==> src/rtl/cache_pkg.sv <==
// Shared cache definitions: fill FSM states, default geometry, block-base helper.
// Reused by the I/D-cache fill controllers and tag arrays.
package cache_pkg;

  typedef enum logic [1:0] {
    IDLE,
    FILL,
    DRAIN
  } state_t;

  localparam int unsigned DEF_DATA_W      = 16;
  localparam int unsigned DEF_ADDR_W      = 16;
  localparam int unsigned DEF_BLOCK_WORDS = 8;

  // Widest address the helper handles; callers cast in and out.
  localparam int unsigned MAX_ADDR_W = 32;

  // Byte address of the start of the block: clears bits [off_w:0].
  function automatic logic [MAX_ADDR_W-1:0] block_base(
    input logic [MAX_ADDR_W-1:0] addr,
    input int unsigned           off_w
  );
    return addr & ({MAX_ADDR_W{1'b1}} << (off_w + 1));
  endfunction

endpackage

==> src/rtl/wrap_counter.sv <==
// Modulo-2^W counter with a latched start offset.
// o_cnt is the raw count since the last clear; o_pos is start + count (wraps).
module wrap_counter #(
  parameter int unsigned W = 3
) (
  input  logic         i_clk,
  input  logic         i_rst,
  input  logic         i_clr,
  input  logic [W-1:0] i_start,
  input  logic         i_inc,
  output logic [W-1:0] o_cnt,
  output logic [W-1:0] o_pos
);

  logic [W-1:0] r_cnt;
  logic [W-1:0] r_start;

  // Count register: clear reloads the start offset, increment wraps naturally.
  always_ff @(posedge i_clk) begin
    if (i_rst) begin
      r_cnt   <= '0;
      r_start <= '0;
    end else if (i_clr) begin
      r_cnt   <= '0;
      r_start <= i_start;
    end else if (i_inc) begin
      r_cnt <= r_cnt + W'(1);
    end
  end

  assign o_cnt = r_cnt;
  assign o_pos = r_start + r_cnt;

endmodule

==> src/rtl/cache_fill_fsm.sv <==
// Cache miss fill controller: stalls the core, streams one block from a
// pipelined memory, writes each returned word, then commits the tag.
// Optional macro CRIT_WORD_FIRST_EN: fetch starting at the missing word
// (wrapping) and add the crit_done output.
module cache_fill_fsm
  import cache_pkg::*;
#(
  parameter  int unsigned DATA_W      = DEF_DATA_W,
  parameter  int unsigned ADDR_W      = DEF_ADDR_W,
  parameter  int unsigned BLOCK_WORDS = DEF_BLOCK_WORDS,
  localparam int unsigned OFF_W       = $clog2(BLOCK_WORDS)
) (
  input  logic              clk,
  input  logic              rst,
  input  logic              miss_detected,
  input  logic [ADDR_W-1:0] miss_addr,
  output logic              mem_en,
  output logic [ADDR_W-1:0] mem_addr,
  input  logic              mem_data_valid,
  input  logic [DATA_W-1:0] mem_data_in,
  output logic              cache_we,
  output logic [OFF_W-1:0]  cache_word_idx,
  output logic [DATA_W-1:0] cache_data,
  output logic              tag_we,
  output logic              stall
`ifdef CRIT_WORD_FIRST_EN
  ,
  output logic              crit_done
`endif
);

  localparam logic [OFF_W-1:0] LAST = OFF_W'(BLOCK_WORDS - 1);

  state_t            r_state;
  state_t            w_next;
  logic [ADDR_W-1:0] r_base;
  logic [OFF_W-1:0]  w_start;
  logic [OFF_W-1:0]  w_req_cnt;
  logic [OFF_W-1:0]  w_req_pos;
  logic [OFF_W-1:0]  w_rsp_cnt;
  logic [OFF_W-1:0]  w_rsp_pos;
  logic              w_clr;
  logic              w_req_inc;
  logic              w_rsp_acc;

`ifdef CRIT_WORD_FIRST_EN
  assign w_start = miss_addr[OFF_W:1];
`else
  assign w_start = '0;
`endif

  wrap_counter #(.W(OFF_W)) u_req_cnt (
    .i_clk   (clk),
    .i_rst   (rst),
    .i_clr   (w_clr),
    .i_start (w_start),
    .i_inc   (w_req_inc),
    .o_cnt   (w_req_cnt),
    .o_pos   (w_req_pos)
  );

  wrap_counter #(.W(OFF_W)) u_rsp_cnt (
    .i_clk   (clk),
    .i_rst   (rst),
    .i_clr   (w_clr),
    .i_start (w_start),
    .i_inc   (w_rsp_acc),
    .o_cnt   (w_rsp_cnt),
    .o_pos   (w_rsp_pos)
  );

  // State and block base registers; base is captured on the accepted miss.
  always_ff @(posedge clk) begin
    if (rst) begin
      r_state <= IDLE;
      r_base  <= '0;
    end else begin
      r_state <= w_next;
      if (w_clr) r_base <= ADDR_W'(block_base(MAX_ADDR_W'(miss_addr), OFF_W));
    end
  end

  // Next state and all outputs; responses are accepted in FILL and DRAIN.
  always_comb begin
    w_next         = r_state;
    w_clr          = 1'b0;
    w_req_inc      = 1'b0;
    w_rsp_acc      = mem_data_valid && (r_state != IDLE);
    mem_en         = 1'b0;
    mem_addr       = '0;
    cache_we       = 1'b0;
    cache_word_idx = '0;
    cache_data     = '0;
    tag_we         = 1'b0;
    stall          = 1'b0;
`ifdef CRIT_WORD_FIRST_EN
    crit_done      = w_rsp_acc && (w_rsp_cnt == '0);
`endif

    if (w_rsp_acc) begin
      cache_we       = 1'b1;
      cache_word_idx = w_rsp_pos;
      cache_data     = mem_data_in;
    end

    case (r_state)
      IDLE: begin
        stall = miss_detected;
        if (miss_detected) begin
          w_clr  = 1'b1;
          w_next = FILL;
        end
      end
      FILL: begin
        stall     = 1'b1;
        mem_en    = 1'b1;
        mem_addr  = r_base + ADDR_W'({w_req_pos, 1'b0});
        w_req_inc = 1'b1;
        // Zero-latency memory can return the last word in the last FILL cycle.
        if (w_rsp_acc && (w_rsp_cnt == LAST)) begin
          tag_we = 1'b1;
          w_next = IDLE;
        end else if (w_req_cnt == LAST) begin
          w_next = DRAIN;
        end
      end
      DRAIN: begin
        stall = 1'b1;
        if (w_rsp_acc && (w_rsp_cnt == LAST)) begin
          tag_we = 1'b1;
          w_next = IDLE;
        end
      end
      default: w_next = IDLE;
    endcase
  end

endmodule
==> config.mk <==
export PLATFORM = ihp-sg13g2
export DESIGN_NAME = cache_fill_fsm
export DESIGN_NICKNAME = d
export VERILOG_FILES = /design/src/rtl/cache_pkg.sv /design/src/rtl/wrap_counter.sv /design/src/rtl/cache_fill_fsm.sv
export SDC_FILE = /design/constraint.sdc
export NUM_CORES = 1
export LEC_CHECK = 0
export BUFFER_PORTS_ARGS = -buffer_cell sg13g2_buf_1
export CORE_MARGIN = 20
export CORE_UTILIZATION = 46
export CTS_BUF_LIST = sg13g2_buf_4 sg13g2_buf_8 sg13g2_buf_16
export DETAILED_ROUTE_END_ITERATION = 8
export GPL_ROUTABILITY_DRIVEN = 0
export PLACE_DENSITY_LB_ADDON = 0.12
export SYNTH_ARGS = -nofsm -noshare
export SYNTH_HDL_FRONTEND = slang
export SYNTH_SLANG_ARGS = --single-unit
==> constraint.sdc <==
create_clock -name clk -period 1 [get_ports clk]
set_input_delay 0.2 -clock clk [delete_from_list [all_inputs] [get_ports clk]]
set_output_delay 0.2 -clock clk [all_outputs]
set_load 0.02 [all_outputs]
==> Word level (Yosys, flattened, before mapping) <==
Index checks and enable logic that the tools add are counted.
{ "op_classes": {"add_sub_neg": 3, "mux": 15, "reduce_logical": 7, "eq_ne": 7} }
{ "op_table": {"columns": ["cell", "count"], "rows": [
  ["$mux W16", 2],
  ["$add A16 B4 Y16", 1],
  ["$mux W2", 4],
  ["$add A3 B1 Y3 const B", 2],
  ["$eq A3 B3 Y1 const B", 2],
  ["$mux W1", 6],
  ["$pmux W2 S3", 1],
  ["$ne A2 B2 Y1 const B", 2],
  ["$reduce_or A2 Y1", 2],
  ["$mux W3", 1],
  ["$ne A3 B3 Y1 const B", 1],
  ["$reduce_and A3 Y1", 1],
  ["$eq A2 B1 Y1 const B", 1],
  ["$eq A2 B2 Y1 const B", 1],
  ["$logic_and A1 B1 Y1", 2],
  ["$logic_not A2 Y1", 1],
  ["$pmux W1 S2", 1],
  ["$reduce_bool A2 Y1", 1]
]} }
{ "word_totals": {"regBits": 20, "input_bits": 36, "word_cells": 36, "output_inout_bits": 39} }

==> Depth between registers and ports, before layout <==
Gate-level depths: netlist of the first run.
{ "depth": {"word_depth": 5, "mapped_depth": 6, "mapped_depth_nobuf": 4} }

==> Modules after synthesis <==
From an unflattened synthesis of the first run, not the netlist that was laid out.
{ "unflattened": {"hier_cells": 182, "area_unflattened_um2": 2823.2} }
{ "modules_own_cells": {"columns": ["mod", "area_per_inst_um2", "seq_area_each_um2", "cells_each", "n_inst"], "rows": [
  ["cache_fill_fsm", 1672.9, 685.8, 116, 1],
  ["wrap_counter", 575.2, 293.9, 33, 2]
]} }

==> Worst setup path after synthesis of the first run <==
No wires, ideal clock.
{ "synth_timing": {"path_kind": "flip-flop to output port", "startpoint": "register r_state[0]", "endpoint": "output port tag_we", "setup_slack_ps": 57, "path_buffers": 2, "t_arrival_ps": 743, "path_stages_with_launch": 6, "required_ps": 800, "cell_sequence": "dfrbpq_1 > buf_8 > o21ai_1 > buf_4 > nor3_2 > nor2b_1"} }
{ "synth_between": {"elab_chain_cells": 5, "word_cells_on_any_way": 8, "classes_between": "eq/ne: 2; mux: 2; reduce/logical: 4"} }
{ "synth_lines": {"columns": ["element", "line", "source"], "rows": [
  ["start, declared", "cache_fill_fsm.sv:34", "state_t r_state;"],
  ["start signal, assigned", "cache_fill_fsm.sv:78", "r_state <= w_next;"],
  ["$reduce_bool A2 Y1", "cache_fill_fsm.sv:88", "w_rsp_acc = mem_data_valid && (r_state != IDLE);"],
  ["$logic_and A1 B1 Y1", "cache_fill_fsm.sv:88", null],
  ["$logic_and A1 B1 Y1", "cache_fill_fsm.sv:120, cache_fill_fsm.sv:129", null],
  ["$mux W1", "cache_fill_fsm.sv:120, cache_fill_fsm.sv:129", null],
  ["$mux W1 (*)", null, null],
  ["end, declared", "cache_fill_fsm.sv:24", "output logic tag_we,"]
]} }
Every way passes the cells marked *; elsewhere a longest branch is shown, timed or not.

==> Worst setup path in the final report of the first run <==
{ "layout_timing": {"startpoint": "register r_state[1]", "endpoint": "output port cache_data[12]"} }
{ "layout_between": {"elab_chain_cells": 3} }
{ "layout_lines": {"columns": ["element", "line", "source"], "rows": [
  ["$reduce_bool A2 Y1", "cache_fill_fsm.sv:88", null],
  ["$logic_and A1 B1 Y1", "cache_fill_fsm.sv:88", null],
  ["$mux W16", "cache_fill_fsm.sv:100", "if (w_rsp_acc) begin"],
  ["end, declared", "cache_fill_fsm.sv:23", "output logic [DATA_W-1:0] cache_data,"]
]} }
Every way passes these cells.

==> results of run 1 <==
## sequential cells by signal, indices dropped and copies added (netlist names)
name,count
r_base,12
u_req_cnt.o_cnt,3
u_rsp_cnt.o_cnt,3
r_state,2
## cells in the mapped netlist
| cell | instances | area share, % |
|---|---|---|
| nand3_1 | 12 | 4.9 |
| buf_8 | 3 | 3.2 |
| xor2_1 | 1 | 0.66 |
| o21ai_1 | 17 | 7.0 |
| nor2_2 | 1 | 0.49 |
| nor3_2 | 1 | 0.74 |
| buf_16 | 1 | 2.0 |
| nor2b_1 | 2 | 0.82 |
| inv_8 | 1 | 0.82 |
| inv_2 | 1 | 0.33 |
| a21oi_1 | 17 | 7.0 |
| dfrbpq_1 | 20 | 44 |
| a21o_1 | 1 | 0.57 |
| nand2b_1 | 1 | 0.41 |
| or3_1 | 3 | 1.7 |
| or2_1 | 1 | 0.41 |
| nand2_1 | 2 | 0.66 |
| buf_1 | 3 | 0.98 |
| tiehi | 1 | 0.33 |
| buf_2 | 2 | 0.82 |
| inv_1 | 4 | 0.98 |
| tielo | 1 | 0.33 |
| xnor2_1 | 2 | 1.3 |
| buf_4 | 2 | 1.3 |
| and2_1 | 31 | 13 |
| nand3b_1 | 3 | 1.7 |
| and3_1 | 1 | 0.57 |
| nor3_1 | 1 | 0.41 |
| nor2_1 | 8 | 2.6 |
## logic make-up (layout without fill, tap and decap cells)
group	after synthesis	count (layout)
AO/OA/AOI/OAI	35	35
flip-flops	20	20
AND/OR/NAND/NOR	67	67
XOR/XNOR	3	3
other	2	21
buffers and inverters	17	115
## worst register-to-register path, stage by stage (launching register included)
cell and delay, ns:
dfrbpq_2 0.20, buf_1 0.09, buf_8 0.08, or2_1 0.12, buf_1 0.14, o21ai_1 0.20
a21oi_1 0.11
## power by group
part           internal [mW]  switching, mW
registers               1.13         0.0181
logic                  0.238          0.218
clock network          0.184          0.179
## per-stage QoR
| step | utilization [%] | cells | TNS, ns | cell area, um2 |
|---|---|---|---|---|
| global placement | 65.6 | 242 | 0 | 2920 |
| CTS | 77.9 | 256 | -3.18 | 3460 |
| detailed placement | 65.6 | 242 | 0 | 2920 |
| floorplan | - | 163 | 0 | 2350 |
| global route | 83.8 | 261 | -5.59 | 3720 |
| finish | 83.8 | 261 | -3.74 | 3720 |
## what timing repair did
action,4_1_cts,5_1_grt
hold buffers,0,0
resized for setup,64,31
pin swaps,19,8
setup buffers,9,8
setup endpoints to repair,38,39
## routing by layer
layer / vias up / global-route usage, % / share of wire (%)
Metal2: 637 / 20.1 / 56
Metal3: 40 / 10.6 / 41
Metal1: 708 / - / -
Metal4: 0 / 0 / 2.6
Metal5: - / 0 / 0
## final timing paths
kind                                 from                 endpoint  slack [ns]  cells past startpoint
setup / recovery  r_state[1]$_SDFFE_PP0P_           cache_data[12]       -0.13                      6
hold / removal               miss_addr[9]   r_base[9]$_SDFFE_PP0P_        0.18                      3
setup reg to reg  r_state[1]$_SDFFE_PP0P_   r_base[7]$_SDFFE_PP0P_       -0.06                      6
hold reg to reg   r_base[15]$_SDFFE_PP0P_  r_base[15]$_SDFFE_PP0P_        0.31                      2
## layout make-up
cell class / count / area (um2)
Tie cell: 21 / 152
Fill cell: 163 / 719
Timing Repair Buffer: 104 / 1440
Clock buffer: 5 / 72.6
Inverter: 6 / 50.8
Multi-Input combinational cell: 105 / 1030
Sequential cell: 20 / 983
## cells in the final DEF (no fill, tap or decap), drive strengths merged
master / n
a21oi: 17
nand2b: 1
tielo: 1
nand3: 12
nor2: 9
o21ai: 17
dfrbpq: 20
nand2: 2
xor2: 1
inv: 6
and2: 31
nor2b: 2
or3: 3
tiehi: 20
buf: 109
a21o: 1
nor3: 2
or2: 1
xnor2: 2
nand3b: 3
and3: 1
==> flow_summary.toml, run 1 <==
[floorplan]
die_area_mm2 = 0.0120
tapCellCount = 0
die_w_um = 109
ioPinCount = 75
coreArea_mm2 = 0.00444
rows = 17
die_y_um = 109
initial_core_util_pct = 49.9

[sta]
min_period_ns = 1.13
fin_hold_ws_ns = 0.178
rsz0062_at_grt = "yes"
hold_violations = 0
tightest_slew_ns = 0.188
drv_fanout = 0
skew_ns = 0.00526
timing.fmax_mhz = 885
maxSlewHeadroom_pct = 92.5
fin_ws_ns = -0.130
final.period_utilization_pct = 113
finalSetupViolations = 40
finalMaxSlewViolations = 0

[grt]
antenna_found_initial = 0
grt_max_degree = 9
grt_usage_pct = 7.36
overflow = 0
grt_pass1_vias = 1267
grt_pass1_wl_um = 9450

[setup_path]
cp_data_arrival_time_ns = 0.93
worstPathRequired_ns = 0.80
start_kind = "register"
worstPathMaxFanout = 7
cp_common_cell = "buf_8"
cp_num_buf_inv = 4
slowest_stage = "dfrbpq_2"
critPathMaxStageDelay_ns = 0.20
crit_type = "register to output pin"
cp_cell_sequence = "o21ai_1, buf_2, inv_8, buf_8, and2_2, buf_8"
path_delay_family = "buffers and inverters"
critPathCaptureType = "output pin"

[clock_network]
cts.sinks = 20
cts_buffer_depth = 2
cts_tree = "done"
cts_inserted_buffers = 5
cts_root_buf = "buf_4"
clk_pin_slew_ns = 0.04
htree_levels = 2
clk_latency_ns = 0.19

[synthesis]
ys_warn_count = 1
synth.distinct_cells = 29
synth_xor_area_share_pct = 1.97
synth-compound-area-share_pct = 14.5
synthMuxAreaShare_pct = 0
netlist_area_mm2 = 0.00222
ys_ff_latch = 20
synth-simple-area-share_pct = 28.2
syn_avg_cell_area_um2 = 15.4
syn_inst = 144
synth_seq_area_share_pct = 44.2
synth_comb_area_leader = "simple AND/OR/NAND/NOR gates"

[power]
total_power_mw = 1.97
vdd.ir_drop.worst_uv = 4040
power_per_cell_area_mw_per_mm2 = 530
p_leak_nw = 89.5

[cells_and_area]
syn2layout_area_growth_pct = 68.1
diodes = 0
drive_above_1_share_pct = 29.1
nNetsFinal = 299

[routing]
wl_metal4_um = 186
via_per_inst = 5.31
drtAntennaViolNets = 0
vias = 1385
drtIter0Drc = 80
drc = 0
wl_metal2_um = 3990
first_pass_iters = 4
metal3_length_um = 2890
drt-wirelength-per-cell_um = 27.1
drt_wl_total_um = 7070

[min_path]
hold_class = "primary input to register"

[placement]
place_hpwl_um = 4710
io_buffers = 69
place_ws_ns = 0.0367

[outcome]
violations = "setup timing"
status = "finished, violations left"

[job]
cap_violations = 0
Power figures use the tool's default switching activity.
==> run 2, diff against run 1 <==
CORE_UTILIZATION = 50   (was 46)
SYNTH_HIERARCHICAL = 1   (was not set)
==> run 2 against run 1 <==
Compared with the run above: the run still ends with setup timing unresolved; sequential power is 30% higher; combinational power is 7.0% higher; critical endpoint is now cache_data[0]; clock skew is 0.0028 ns lower; register-to-register slack worse by 0.02 ns; highest routed layer unchanged.
==> flow_summary.toml, run 2 <==
[setup_path]
reg2reg_from = "r_state[0]$_SDFFE_PP0P_"
rr_worst_depth = 7
ff2ff_setup_slack_ns = -0.08
cp_data_arrival_time_ns = 0.97
critPathMaxStageDelay_ns = 0.20
worstPathRequired_ns = 0.80
start_kind = "register"
cp_cell_sequence = "or2_1, and2_2, buf_8, and2_1, buf_8"
slowest_stage = "dfrbpq_1"
worstPathMaxFanout = 8
cp_common_cell = "buf_8"
r2r-end = "u_rsp_cnt/o_cnt[2]$_SDFFE_PP0P_"
crit_type = "register to output pin"
critPathCaptureType = "output pin"

[synthesis]
syn_avg_cell_area_um2 = 15.5
synth_seq_area_share_pct = 45.1
netlist_area_mm2 = 0.00282
ys_ff_latch = 26
ys_warn_count = 5
synth_commonest_cells = "34 x and2_1, 26 x dfrbpq_1, 24 x a21oi_1"
syn_inst = 182
synth.largest_area_cell = "dfrbpq_1"
ys.flop_type = "dfrbpq_1"
synth_top_area_share_pct = 45.1
synth.distinct_cells = 24
synth.area.top_cells = "dfrbpq_1 45%, and2_1 11%, a21oi_1 7.7%"
synth.most_common_cell = "and2_1"

[routing]
vias = 1717
drt_wl_total_um = 8410
first_pass_iters = 4
drtAntennaViolNets = 0
via_per_inst = 5.47
drtIter0Drc = 86
drt-wirelength-per-cell_um = 26.8
drc = 0

[grt]
grt_max_degree = 9
antenna_found_initial = 0
grt_usage_pct = 7.23
grt_pass1_vias = 1554
overflow = 0
grt_pass1_wl_um = 10300

[floorplan]
rows = 19
ioPinCount = 75
tapCellCount = 0
die_area_mm2 = 0.0133
coreArea_mm2 = 0.00538
die_w_um = 115
initial_core_util_pct = 52.5
die_y_um = 115

[cells_and_area]
syn2layout_area_growth_pct = 61.9
n_fill_cell = 184
layout_common_cells = "47 x buf_1, 43 x buf_8, 28 x and2_1"
nNetsFinal = 350
fin_area_mm2 = 0.00457
top_register = "r_base"
finalNonFillerCells = 314
final_common_cell = "buf_1"
diodes = 0
drive_above_1_share_pct = 29.3
largest_reg_flops = 12

[clock_network]
cts_root_buf = "buf_4"
cts.sinks = 26
clk_pin_slew_ns = 0.05
clk_latency_ns = 0.19
cts_buffer_depth = 2
cts_inserted_buffers = 5
cts_tree = "done"
cts_hold_buf = 0
htree_levels = 2

[placement]
dpl_cell_area_mm2 = 0.00363
io_buffers = 69
place_ws_ns = 0.0156
dp_cells = 299
place_hpwl_um = 4910

[sta]
tightest_slew_ns = 0.172
hold_violations = 0
finalSetupViolations = 41
skew_ns = 0.00244
rsz0062_at_grt = "yes"
maxSlewHeadroom_pct = 93.2
fin_ws_ns = -0.170
finalMaxSlewViolations = 0
min_period_ns = 1.17
drv_fanout = 0
timing.fmax_mhz = 854
final.period_utilization_pct = 117

[min_path]
hold_path_startpoint = "miss_addr[15]"
min_path_cells = 3
hold_class = "primary input to register"
whs_endpoint = "r_base[15]$_SDFFE_PP0P_"

[power]
total_power_mw = 2.40
vdd.ir_drop.worst_uv = 12800
p_leak_nw = 103
power_per_cell_area_mw_per_mm2 = 526

[outcome]
violations = "setup timing"
status = "finished, violations left"

[job]
cap_violations = 0
run 2: cell types whose count changed after synthesis, moves of 4 or more:
| cell | change |
|---|---|
| nand2_1 | +11 |
| a21oi_1 | +7 |
| nand2b_1 | +7 |
| xor2_1 | +7 |
| dfrbpq_1 | +6 |
| xnor2_1 | +6 |
| nor2_1 | -5 |
| o21ai_1 | -5 |
| nand3_1 | +4 |
run 2: critical path: cells and delay by family, from the launching register on:
family,cells,cell delay [ns]
simple gates,3,0.37
flops,1,0.20
buf+inv,2,0.20
run 2: how the worst max path moves through the flow:
stage,to,startpoint,slack (ns)
finish,cache_data[0],r_state[0]$_SDFFE_PP0P_,-0.17
global route,cache_data[12],r_state[0]$_SDFFE_PP0P_,-0.22
CTS,cache_data[15],r_state[0]$_SDFFE_PP0P_,-0.13
detailed placement,u_rsp_cnt/o_cnt[2]$_SDFFE_PP0P_,mem_data_valid,0.02
global placement,cache_word_idx[1],mem_data_valid,0.04
floorplan,u_rsp_cnt/o_cnt[2]$_SDFFE_PP0P_,r_state[1]$_SDFFE_PP0P_,0.03
run 2: metal layers:
metal   up-vias  GRT usage, %  routed length (um)
Metal1      860             -                   -
Metal5        -             0                   0
Metal2      772          21.4                4840
Metal4        0             0                 712
Metal3       85          9.05                2860
run 2: power by group:
part           internal [mW]  switching, mW
clock                  0.191          0.233
combinational          0.264          0.224
sequential              1.47         0.0231
run 2: through the flow:
| stage | hold WS [ns] | setup TNS, ns | utilization (%) |
|---|---|---|---|
| 2_1_floorplan | 0.253 | 0 | - |
| 3_3_place_gp | 0.292 | 0 | 67.6 |
| 3_5_place_dp | 0.295 | 0 | 67.6 |
| 4_1_cts | 0.170 | -3.90 | 79.8 |
| 5_1_grt | 0.184 | -7.14 | 85.0 |
| 6_report | 0.187 | -5.07 | 85.0 |
run 2: cell families after synthesis:
kind of cell    share of synthesized area [%]
simple gates                             27.4
xor+xnor                                 8.23
other cells                              1.03
compound gates                           11.6
buf+inv                                  6.68
flops                                    45.1
run 2: repair_timing:
item,CTS,global route
setup buffers,6,3
gates resized for setup,87,33
endpoints found under the setup margin,39,52
pin swaps,19,4
cloned,0,0
run 2: layout make-up:
cell class / count / area, um2 / share of cell area (%)
multi-input combinational: 138 / 1380 / 30.2
tie: 33 / 240 / 5.24
timing repair buffer: 107 / 1560 / 34.2
inverter: 3 / 20.0 / 0.437
clock buffer: 5 / 72.6 / 1.59
sequential: 26 / 1280 / 28.1
clock inverter: 2 / 10.9 / 0.238
==> run 3, diff against run 2 <==
clock period = 1.2 ns   (was 1 ns; I/O delays follow)
==> run 3 against run 2 <==
Compared with the run above: the run now ends clean; clock skew about the same; sequential share of layout area increased by 4.0 points; non-clock buffer count decreased by 10; power decreased by 22%; die area unchanged; wire length decreased by 22%; sequential power decreased by 17%; hold slack improved by 0.029 ns; combinational power decreased by 41%; sequential cell count unchanged; cell count decreased by 3.2%; count of clock-buffer cells in the layout unchanged; critical path type unchanged; largest power group unchanged; highest routed layer unchanged.
==> flow_summary.toml, run 3 (synthesis results as in run 2) <==
[min_path]
whs_endpoint = "r_base[15]$_SDFFE_PP0P_"
hold_path_startpoint = "miss_addr[15]"
min_path_cells = 3
hold_class = "primary input to register"

[sta]
fin_ws_ns = 0.0147
timing.fmax_mhz = 844
min_period_ns = 1.19
maxSlewHeadroom_pct = 91.6
finalMaxSlewViolations = 0
final.period_utilization_pct = 98.8
drv_fanout = 0
skew_ns = 0.00248
tns_ns = 0
rsz0062_at_grt = "yes"
hold_violations = 0
tightest_slew_ns = 0.210
finalSetupViolations = 0

[grt]
overflow = 0
grt_max_degree = 9
antenna_found_initial = 0
grt_pass1_wl_um = 9140
grt_pass1_vias = 1445
grt_usage_pct = 6.33

[floorplan]
tapCellCount = 0
coreArea_mm2 = 0.00538
rows = 19
die_y_um = 115
ioPinCount = 75
initial_core_util_pct = 52.5
die_w_um = 115
die_area_mm2 = 0.0133

[routing]
drtIter0Drc = 71
wl_metal2_um = 4040
drt_wl_total_um = 6570
via_per_inst = 4.85
first_pass_iters = 4
drc = 0
wl_metal4_um = 333
drt-wirelength-per-cell_um = 21.6
top_layer_used = "Metal4"
metal3_length_um = 2190
drtAntennaViolNets = 0
vias = 1474

[clock_network]
cts_buffer_depth = 2
cts_hold_buf = 0
cts_root_buf = "buf_4"
clk_latency_ns = 0.19
cts_inserted_buffers = 5
htree_levels = 2
cts_tree = "done"
cts.sinks = 26
clk_pin_slew_ns = 0.05

[setup_path]
r2r-end = "u_req_cnt/r_start[2]$_SDFFE_PP0P_"
start_kind = "register"
ff2ff_setup_slack_ns = 0.16
reg2reg_from = "r_state[1]$_SDFFE_PP0P_"
critPathCaptureType = "output pin"
cp_data_arrival_time_ns = 0.95
worstPathRequired_ns = 0.96
startpoint = "r_state[1]$_SDFFE_PP0P_"
crit_type = "register to output pin"
rr_worst_depth = 8
worstPathMaxFanout = 8

[cells_and_area]
finalNonFillerCells = 304
nNetsFinal = 340
diodes = 0
largest_reg_flops = 12
drive_above_1_share_pct = 17.1
layout_common_cells = "64 x buf_1, 33 x and2_1, 26 x tiehi"
syn2layout_area_growth_pct = 41.2
fin_area_mm2 = 0.00399
final_common_cell = "buf_1"
top_register = "r_base"

[placement]
place_ws_ns = 0.0587
place_hpwl_um = 4960
io_buffers = 69
dpl_cell_area_mm2 = 0.00352
dp_cells = 290

[power]
vdd.ir_drop.worst_uv = 7850
seq_power_share_pct = 66.3
p_int_mw = 1.52
power_frac_comb_pct = 15.5
switching_share_pct = 19.0
switching_power_mw = 0.356
power_per_cell_area_mw_per_mm2 = 470
p_clk_share_pct = 18.2
p_leak_nw = 115

[outcome]
status = "finished clean"

[job]
cap_violations = 0
-- run 3: layout make-up --
type	instances	area, um2
repair buffers	97	1010
flip-flops and latches	26	1280
inverters	3	16.3
fillers	252	1390
tie cells	33	240
clock inverters	2	10.9
clock buffers	5	72.6
multi-input cells	138	1360
-- run 3: stage by stage --
step	hold WS, ns	total power [mW]	util (%)
6_report	0.216	1.87	74.1
4_1_cts	0.209	1.84	69.0
5_1_grt	0.203	1.95	74.1
3_5_place_dp	0.302	1.49	65.4
2_1_floorplan	0.278	1.42	-
3_3_place_gp	0.294	1.48	65.4
-- run 3: worst max path at each step --
stage	endpoint	slack, ns	depth (start not counted)
floorplan	u_rsp_cnt/o_cnt[2]$_SDFFE_PP0P_	0.23	7
CTS	cache_word_idx[2]	0.0002	5
finish	cache_data[3]	0.01	5
detailed placement	mem_addr[13]	0.06	4
global placement	mem_addr[13]	0.11	4
global route	stall	-0.06	5
-- run 3: what timing repair did --
action	in CTS	in global routing
setup buffers	3	4
pin swaps	1	14
endpoints found under the setup margin	32	36
resized for setup	26	35
hold endpoints to repair	0	0
-- run 3: critical path: stages (launching register included) --
cell and delay (ns):
dfrbpq_2 0.20, or2_1 0.09, and2_2 0.16, buf_8 0.10, and2_1 0.11, buf_8 0.09
-- run 3: power by group through the flow --
stage | Clock (mW) | Combinational (mW) | Sequential (mW)
floorplan | 0 | 0.171 | 1.25
detailed placement | 0 | 0.232 | 1.26
global placement | 0 | 0.228 | 1.25
finish | 0.342 | 0.290 | 1.24
CTS | 0.354 | 0.250 | 1.24
global route | 0.383 | 0.320 | 1.24
-- run 3: per-layer routing --
layer   global-route usage (%)  up-vias
Metal5                       0        -
Metal2                    18.3      611
Metal3                    8.29       32
Metal4                       0        0
Metal1                       -      831
